[src/rtl/btn_event_decoder.sv]
// Turns a debounced button level into short / long / double-click strobes,
// and keeps a wrapping mode index plus a play-enable flag driven by them.
module btn_event_decoder #(
  parameter int LONG_CYCLES = 100_000_000,
  parameter int GAP_CYCLES  = 30_000_000,
  parameter int MODE_NUM    = 4,
  parameter int MODE_W      = 2
) (
  input  logic              clk,
  input  logic              rst,
  input  logic              btn_debounce,
  output logic              short_pulse,
  output logic              long_pulse,
  output logic              double_pulse,
  output logic [MODE_W-1:0] mode,
  output logic              play_en
);

  localparam int CNT_W = 27;
  localparam logic [CNT_W-1:0]  LONG_LAST = CNT_W'(LONG_CYCLES - 1);
  localparam logic [CNT_W-1:0]  GAP_LAST  = CNT_W'(GAP_CYCLES - 1);
  localparam logic [MODE_W-1:0] MODE_LAST = MODE_W'(MODE_NUM - 1);

  typedef enum logic [2:0] {
    IDLE,
    PRESS1,
    WAIT_GAP,
    PRESS2,
    LONG_HOLD
  } state_t;

  state_t           state;
  logic [CNT_W-1:0] cnt;
  logic             btn_s;

  always_ff @(posedge clk or negedge rst) begin
    if (!rst) begin
      btn_s <= 1'b0;
    end else begin
      btn_s <= btn_debounce;
    end
  end

  // cnt only runs in the timed states, so it cannot wrap in IDLE or LONG_HOLD;
  // the release/press checks come first so they win on the terminal count.
  always_ff @(posedge clk or negedge rst) begin
    if (!rst) begin
      state        <= IDLE;
      cnt          <= '0;
      short_pulse  <= 1'b0;
      long_pulse   <= 1'b0;
      double_pulse <= 1'b0;
      mode         <= '0;
      play_en      <= 1'b1;
    end else begin
      short_pulse  <= 1'b0;
      long_pulse   <= 1'b0;
      double_pulse <= 1'b0;
      case (state)
        IDLE: begin
          cnt <= '0;
          if (btn_s) begin
            state <= PRESS1;
          end
        end
        PRESS1: begin
          if (!btn_s) begin
            state <= WAIT_GAP;
            cnt   <= '0;
          end else if (cnt == LONG_LAST) begin
            state      <= LONG_HOLD;
            cnt        <= '0;
            long_pulse <= 1'b1;
            play_en    <= ~play_en;
          end else begin
            cnt <= cnt + CNT_W'(1);
          end
        end
        WAIT_GAP: begin
          if (btn_s) begin
            state <= PRESS2;
            cnt   <= '0;
          end else if (cnt == GAP_LAST) begin
            state       <= IDLE;
            cnt         <= '0;
            short_pulse <= 1'b1;
            mode        <= (mode == MODE_LAST) ? '0 : mode + MODE_W'(1);
          end else begin
            cnt <= cnt + CNT_W'(1);
          end
        end
        PRESS2: begin
          if (!btn_s) begin
            state        <= IDLE;
            cnt          <= '0;
            double_pulse <= 1'b1;
            mode         <= (mode == '0) ? MODE_LAST : mode - MODE_W'(1);
          end else if (cnt == LONG_LAST) begin
            state      <= LONG_HOLD;
            cnt        <= '0;
            long_pulse <= 1'b1;
            play_en    <= ~play_en;
          end else begin
            cnt <= cnt + CNT_W'(1);
          end
        end
        LONG_HOLD: begin
          cnt <= '0;
          if (!btn_s) begin
            state <= IDLE;
          end
        end
        default: begin
          state <= IDLE;
          cnt   <= '0;
        end
      endcase
    end
  end

endmodule

[config.mk]
export PLATFORM = asap7
export DESIGN_NAME = btn_event_decoder
export DESIGN_NICKNAME = d
export VERILOG_FILES = /design/src/rtl/btn_event_decoder.sv
export SDC_FILE = /design/constraint.sdc
export NUM_CORES = 1
export LEC_CHECK = 0
export BUFFER_PORTS_ARGS = -buffer_cell BUFx4_ASAP7_75t_R
export CAP_MARGIN = 30
export CORE_ASPECT_RATIO = 0.7
export CORE_UTILIZATION = 40
export CORNER = TC
export CTS_CLUSTER_SIZE = 14
export DETAILED_ROUTE_END_ITERATION = 16
export PLACE_DENSITY = 0.7
export SLEW_MARGIN = 10
export SYNTH_ARGS = -nofsm -noshare
export SYNTH_HDL_FRONTEND = slang
export SYNTH_SLANG_ARGS = --single-unit
[constraint.sdc]
# times in ps, capacitances in fF
create_clock -name clk -period 790 [get_ports clk]
set_clock_uncertainty 15 [all_clocks]
set_input_delay 118.5 -clock clk [delete_from_list [all_inputs] [get_ports clk]]
set_output_delay 118.5 -clock clk [all_outputs]
set_load 1 [all_outputs]
==> Word-level counts from Yosys, hierarchy flattened <==
Index checks and enable logic that the tools add are counted.
{ "word_totals": {"regBits": 37, "out_inout_bits": 6} }
{ "classes": {"add_sub_neg": 3, "n_eq_ne": 13, "muxes": 27, "bitwise_logic": 1, "n_reduce_logical": 7} }
{ "op_table": {"columns": ["op", "n"], "rows": [
  ["27-bit 2-to-1 mux", 4],
  ["27-bit case mux with 2 select lines", 1],
  ["27-bit by 1-bit adder with 27-bit output, second input constant", 1],
  ["27-bit by 25-bit == test with 1-bit output, second input constant", 1],
  ["27-bit == test, second input constant", 1],
  ["3-bit 2-to-1 mux", 7],
  ["3-bit case mux with 5 select lines", 1],
  ["2-bit 2-to-1 mux", 5],
  ["2-bit inequality test, second input constant", 5],
  ["1-bit 2-to-1 mux", 8],
  ["3-bit by 2-bit == test with 1-bit output, second input constant", 2],
  ["3-bit AND reduction", 2],
  ["2-bit case mux with 2 select lines", 1],
  ["4-bit AND reduction", 1],
  ["3-bit by 1-bit == test with 1-bit output, second input constant", 1],
  ["3-bit == test, second input constant", 1],
  ["3-bit logical NOT", 1],
  ["3-bit inequality test, second input constant", 1],
  ["2-bit by 1-bit adder with 2-bit output, second input constant", 1],
  ["2-bit == test, second input constant", 1],
  ["2-bit logical NOT", 1],
  ["2-bit nonzero test", 1],
  ["2-bit OR reduction", 1],
  ["2-bit by 1-bit subtractor with 2-bit output, second input constant", 1],
  ["1-bit NOT", 1]
]} }

==> Longest topological paths before layout <==
Gate-level depths: netlist (run 1).
{ "depth": {"ltp_word": 5, "depth_mapped": 7, "depth_no_buf": 5} }

==> Least setup slack after synthesis (run 1) <==
Ideal clock, no wire load.
{ "synth_path": {"kind": "register -> register", "start": "register cnt[0]", "end": "register cnt[20]", "arrival_time_ps": 327.0, "t_required_ps": 756.2, "setup_slack_ps": 429.3, "path_stages_with_launch": 8, "n_path_buf": 2, "path_cell_list": "DFFASRHQNx1 > OR5x1 > BUFx3 > OR5x1 > BUFx3 > OR4x1 > XOR2x2 > AND2x2"} }
{ "synth_between": {"elab_chain_len": 4, "word_cells_on_any_way": 8} }
{ "synth_rtl": {"columns": ["element", "line", "source"], "rows": [
  ["from (decl)", "33", "logic [CNT_W-1:0] cnt;"],
  ["from (signal assigned)", "76", "cnt <= cnt + CNT_W'(1);"],
  ["from (signal assigned)", "89", "cnt <= cnt + CNT_W'(1);"],
  ["from (signal assigned)", "104", "cnt <= cnt + CNT_W'(1);"],
  ["27-bit by 1-bit adder with 27-bit output, or another cell as far along", "76, 89, 104", null],
  ["27-bit 2-to-1 mux, on equally long branches", "83, 70, 98", null],
  ["27-bit 2-to-1 mux, on equally long branches", "80, 93", null],
  ["27-bit case mux with 2 select lines *", "59", "case (state)"]
]} }
Mark *: on every way between the ends. The rest lies on a longest branch, timed or not.
A chain may end at the register's enable or synchronous reset.

==> Worst setup path in the final report (run 1) <==
{ "layout_path": {"start": "register cnt[0]", "end": "register cnt[18]"} }
Same word-level chain as after synthesis.

==> results_dict.tcl, run 1 <==
set metrics [dict create \
    ff2ff_setup_slack_ps 376 \
    cp-start-kind "flop" \
    finalCritPeriodShare_pct 52.47 \
    worst_slew_pin_slew_ps 184.1 \
    cts_tree "done" \
    ios 9 \
    ant_nets 0 \
    row_count 25 \
    synth_cells 176 \
    rsz0062_at_grt "false" \
    dr.pass1.iters 4 \
    max_slew_margin_pct 42.46 \
    final-hold-violation-count 0 \
    timing.rr.end "cnt[18]" \
    setup_viol 0 \
    grt.overflow.total 0 \
    pre_cts_ws_ps 381.0 \
    min_from "cnt[24]" \
    crit_path_end "cnt[18]" \
    slew_viol_final 0 \
    grt_pass1_vias 1514 \
    dieArea_um2 105.3 \
    tns_ps 0 \
    status "finished clean" \
    drv_cap 0 \
    postCtsSetupRepairBufs 0 \
    grt_first_pass_wirelength_um 695 \
    vias 1752 \
    regToRegStartpoint "cnt[0]" \
    ff2ff_path_depth 5 \
    final_layout_size_suffix_gt1_share_pct 22.07 \
    clk_transition_reported_paths_ps 32 \
    gp_congestion 0.5323 \
    core_area_um2 65.97 \
    synth_cell_types 25 \
    p_leak_nw 20.19 \
    synthToLayoutAreaGrowth_pct 14.94 \
    clk_path_buf_depth 2 \
    crit_arrival_ps 435 \
    grt_use_total_pct 5.107 \
    clkSinkCount 37 \
    die_h_um 8.891 \
    yosysWarnings 1 \
    avgSynthCellArea_um2 0.1542 \
    crit_path_max_fanout 11 \
    startpoint "cnt[0]" \
    start_util_pct 41.13 \
    viasPerCell 6.441 \
    max_freq_ghz 2.413 \
    grt_max_degree 38 \
    die_x_um 11.84 \
    synth_seq_cells 37 \
    endpoint_kind "flop" \
    cp.required_ps 810 \
    wl_m2_um 197 \
    p_total_uw 80.96 \
    hp-class "flop to flop" \
    fin_cells 272 \
    drc 0 \
    p_per_area_mw_per_mm2 2596 \
    wl_per_cell_um 1.533 \
    critPathKind "flop to flop" \
    place_inst 265 \
    fin_util_pct 47.27 \
    route.m4.wl_um 42 \
    route.m3.wl_um 175 \
    drt-total-wl_um 417 \
    port_buffers 8 \
    layout.nets 225 \
    antennaDiodeCount 0 \
    syn_area_um2 27.13 \
    numCtsBuffers 5 \
    hold_buffers 0 \
    dp_hpwl_um 303 \
    peakVddDrop_v 0.0008926 \
    drtIter0Drc 28 \
    cts_max_level 2 \
    seq_area_frac_synth_pct 51.69 \
    min_period_ps 414.5 \
    insertion_delay_ps 51 \
    cts-root-buf "BUFx2" \
    worst_slack_ps 375.5 \
    cts_resized 0 \
]
## stage by stage
stage	cell area [um2]	hold WS, ps
6_report	31.19	53.18
5_1_grt	31.19	51.76
4_1_cts	31.19	52.40
3_5_place_dp	30.57	53.35
3_3_place_gp	30.57	53.58
2_1_floorplan	28.71	50.40
## metal layers
layer | part of all wire, % | vias up | global-route usage, %
M3 | 42 | 97 | 8.409
M7 | 0 | - | 0
M2 | 47 | 991 | 13.89
M6 | 0 | 0 | 0
M1 | - | 662 | -
M5 | 0.24 | 0 | 0.8571
M4 | 10 | 2 | 2.014
## kinds of logic (layout without fill, tap and decap cells)
| family | count (synthesis) | in the layout | share of synthesized area [%] |
|---|---|---|---|
| simple gates | 83 | 83 | 28.37 |
| flops | 37 | 37 | 51.69 |
| buf+inv | 24 | 34 | 4.567 |
| compound gates | 20 | 20 | 8.705 |
| xor+xnor | 11 | 11 | 6.502 |
| other cells | 1 | 37 | 0.1612 |
## layout make-up
class                           count  area, um2
Inverter                           19     0.8311
Tie cell                           37      1.618
Timing Repair Buffer                8     0.8165
Tap cell                           50      1.458
Clock buffer                        7     0.6124
Multi-Input combinational cell    114      11.82
Sequential cell                    37      14.03
Fill cell                         320      34.79
## power by group
part,internal (mW),switching [mW]
Sequential,0.0357,0.00241
Clock,0.0119,0.0165
Combinational,0.00783,0.00650
Total,0.0555,0.0254
## worst max-delay path, stage by stage (launching register included)
cell	delay [ps]
DFFASRHQNx1	82
OR5x1	72
OR5x1	86
OR4x1	74
XOR2x2	46
AND2x2	19
## synthesized netlist by cell type
library cell	n	area, um2
OA22x2	1	0.1458
AND4x1	7	0.7144
OAI22x1	1	0.1458
OR2x2	6	0.5249
OAI21x1	9	1.050
OA211x2	4	0.4666
BUFx2	2	0.1458
OR4x1	6	0.6124
BUFx3	3	0.2624
NOR2x1	3	0.2624
INVx1	19	0.8311
AND5x1	3	0.3499
OR5x1	3	0.3499
XOR2x2	5	0.8019
AOI211x1	1	0.1750
OA21x2	2	0.2041
NAND2x1	10	0.8748
NOR3x1	1	0.1604
AND3x1	21	1.837
AO21x1	2	0.1750
TIEHIx1	1	0.04374
DFFASRHQNx1	37	14.03
XNOR2x2	6	0.9623
AND2x2	10	0.8748
OR3x1	13	1.137
## worst min-delay path by stage
stage / end / cells past startpoint
4_1_cts: cnt[24] / 1
6_report: cnt[24] / 1
3_3_place_gp: cnt[24] / 1
2_1_floorplan: cnt[24] / 1
5_1_grt: btn_s / 1
3_5_place_dp: cnt[24] / 1
## state kept, by name, indices dropped and copies added, names as in the netlist
name / flops
double_pulse: 1
mode: 2
state: 3
cnt: 27
play_en: 1
btn_s: 1
long_pulse: 1
short_pulse: 1
## cell usage in the layout, fill, tap and decap left out, drive strengths merged, types with 2 or more instances in the layout
master,count
AND4,7
DFFASRHQN,37
OA21,2
OR5,3
OA211,4
TIEHI,37
AND2,10
OR3,13
INV,19
NOR2,3
OAI21,9
OR2,6
XOR2,5
AO21,2
XNOR2,6
AND3,21
NAND2,10
OR4,6
BUF,15
AND5,3
(Power assumes the default switching activity.)
==> run 2: changes to the inputs <==
--- a/config.mk
+++ b/config.mk
@@ -12,7 +12,7 @@
 export CORNER = TC
 export CTS_CLUSTER_SIZE = 14
 export DETAILED_ROUTE_END_ITERATION = 16
-export PLACE_DENSITY = 0.7
+export PLACE_DENSITY = 0.72
 export SLEW_MARGIN = 10
 export SYNTH_ARGS = -nofsm -noshare
 export SYNTH_HDL_FRONTEND = slang
==> constraint.sdc (replaced) <==
# times in ps, capacitances in fF
create_clock -name clk -period 375 [get_ports clk]
set_clock_uncertainty 15 [all_clocks]
set_input_delay 56.25 -clock clk [delete_from_list [all_inputs] [get_ports clk]]
set_output_delay 56.25 -clock clk [all_outputs]
set_load 1 [all_outputs]
==> results_dict.tcl, run 2 (synthesis results as in run 1) <==
set metrics [dict create \
    status "finished clean" \
    cp-start-kind "flop" \
    fillers 350 \
    clkSinkCount 37 \
    endpoint_kind "flop" \
    grt_first_pass_wirelength_um 750 \
    start_util_pct 41.13 \
    dieArea_um2 105.3 \
    grt_use_total_pct 5.605 \
    drv_cap 0 \
    dp_hpwl_um 331.3 \
    rsz0062_at_grt "false" \
    die_h_um 8.891 \
    cts_max_level 2 \
    p_leak_nw 21.87 \
    grt_pass1_vias 1597 \
    cts_resized 0 \
    viasPerCell 6.237 \
    final_layout_size_suffix_gt1_share_pct 25.75 \
    worst_slew_pin_slew_ps 88.84 \
    route.m4.wl_um 48 \
    cts-root-buf "BUFx2" \
    critPathKind "flop to flop" \
    die_x_um 11.84 \
    antennaDiodeCount 0 \
    hold_ws_ps 9.504 \
    clk_transition_reported_paths_ps 34 \
    route.m3.wl_um 200 \
    hold_buffers 2 \
    final_cell_mix "DFFASRHQNx1, TIEHIx1, AND3x1, INVx1, OR3x1" \
    crit_path_max_fanout 10 \
    hp-class "input port to flop" \
    final-hold-violation-count 0 \
    clk_path_buf_depth 2 \
    tns_ps 0 \
    p_per_area_mw_per_mm2 5492 \
    multi_input_area_um2 11.82 \
    max_freq_ghz 2.853 \
    cp.required_ps 398 \
    drc 0 \
    grt_max_degree 38 \
    cts_tree "done" \
    grt.overflow.total 0 \
    regMostFlops "cnt" \
    ant_nets 0 \
    regArea_um2 14.03 \
    wl_m2_um 200 \
    setup_viol 0 \
    drt-total-wl_um 452 \
    finalCritPeriodShare_pct 93.47 \
    core_area_um2 65.97 \
    row_count 25 \
    postCtsSetupRepairBufs 0 \
    crit_arrival_ps 373 \
    wl_per_cell_um 1.597 \
    slew_viol_final 0 \
    top_regs "cnt x27, state x3, mode x2" \
    layout.nets 235 \
    max_slew_margin_pct 72.24 \
    ios 9 \
    largest_register_ffs 27 \
    dr.pass1.iters 4 \
    insertion_delay_ps 53 \
    fin_util_pct 48.66 \
    drtIter0Drc 48 \
    port_buffers 8 \
    synthToLayoutAreaGrowth_pct 18.33 \
    numCtsBuffers 5 \
    min_period_ps 350.5 \
    peakVddDrop_v 0.001753 \
    vias 1765 \
    gp_congestion 0.5075 \
]
## run 2: cell count changes in the layout (fill, tap and decap cells not counted)
cell,delta
BUFx2,+2
BUFx3,+8
INVx3,+1
## run 2: where the power goes
| part | leakage (nW) | switching, mW | internal (mW) |
|---|---|---|---|
| Combinational | 15.8 | 0.0148 | 0.0178 |
| Sequential | 5.39 | 0.00460 | 0.0752 |
| Clock | 0.725 | 0.0377 | 0.0262 |
| Total | 21.9 | 0.0571 | 0.119 |
## run 2: final cells by class
type	instances	area share [%]
Tap cell	50	4.541
Inverter	19	2.589
Sequential cell	37	43.69
Clock inverter	1	0.2271
Clock buffer	7	1.907
Timing Repair Buffer	18	5.177
Tie cell	37	5.041
Multi-Input combinational cell	114	36.83
## run 2: worst max-delay path: stages (launching register included)
cell         delay (ps)
DFFASRHQNx1          78
OR4x1                50
OR5x1                54
BUFx3                31
OR4x1                51
XOR2x2               38
AND2x2               19
## run 2: metal layers
metal	global-route usage [%]	part of all wire, %	vias up
M1	-	-	683
M2	15.01	44	992
M3	9.433	44	86
M4	2.169	11	4
M5	0.9796	0.66	0
M6	0	0	0
M7	0	0	-
## run 2: stage by stage
step	total power, mW	setup WS, ps	cells	cell area, um2
CTS	0.1779	24.27	283	32.11
floorplan	0.1032	14.28	212	28.71
finish	0.1763	24.49	283	32.11
global placement	0.1145	35.16	273	31.27
detailed placement	0.1149	31.19	273	31.27
global route	0.1833	16.28	283	32.11
## run 2: worst paths after layout
path	startpoint	to	slack (ps)	cells past startpoint
setup / recovery	cnt[6]	cnt[20]	24	6
setup reg to reg	cnt[6]	cnt[20]	24	6
hold reg to reg	cnt[24]	cnt[24]	53	1
max in group asynchronous	rst	play_en	281	2
min in group asynchronous	rst	short_pulse	12	2
hold / removal	btn_debounce	btn_s	10	2
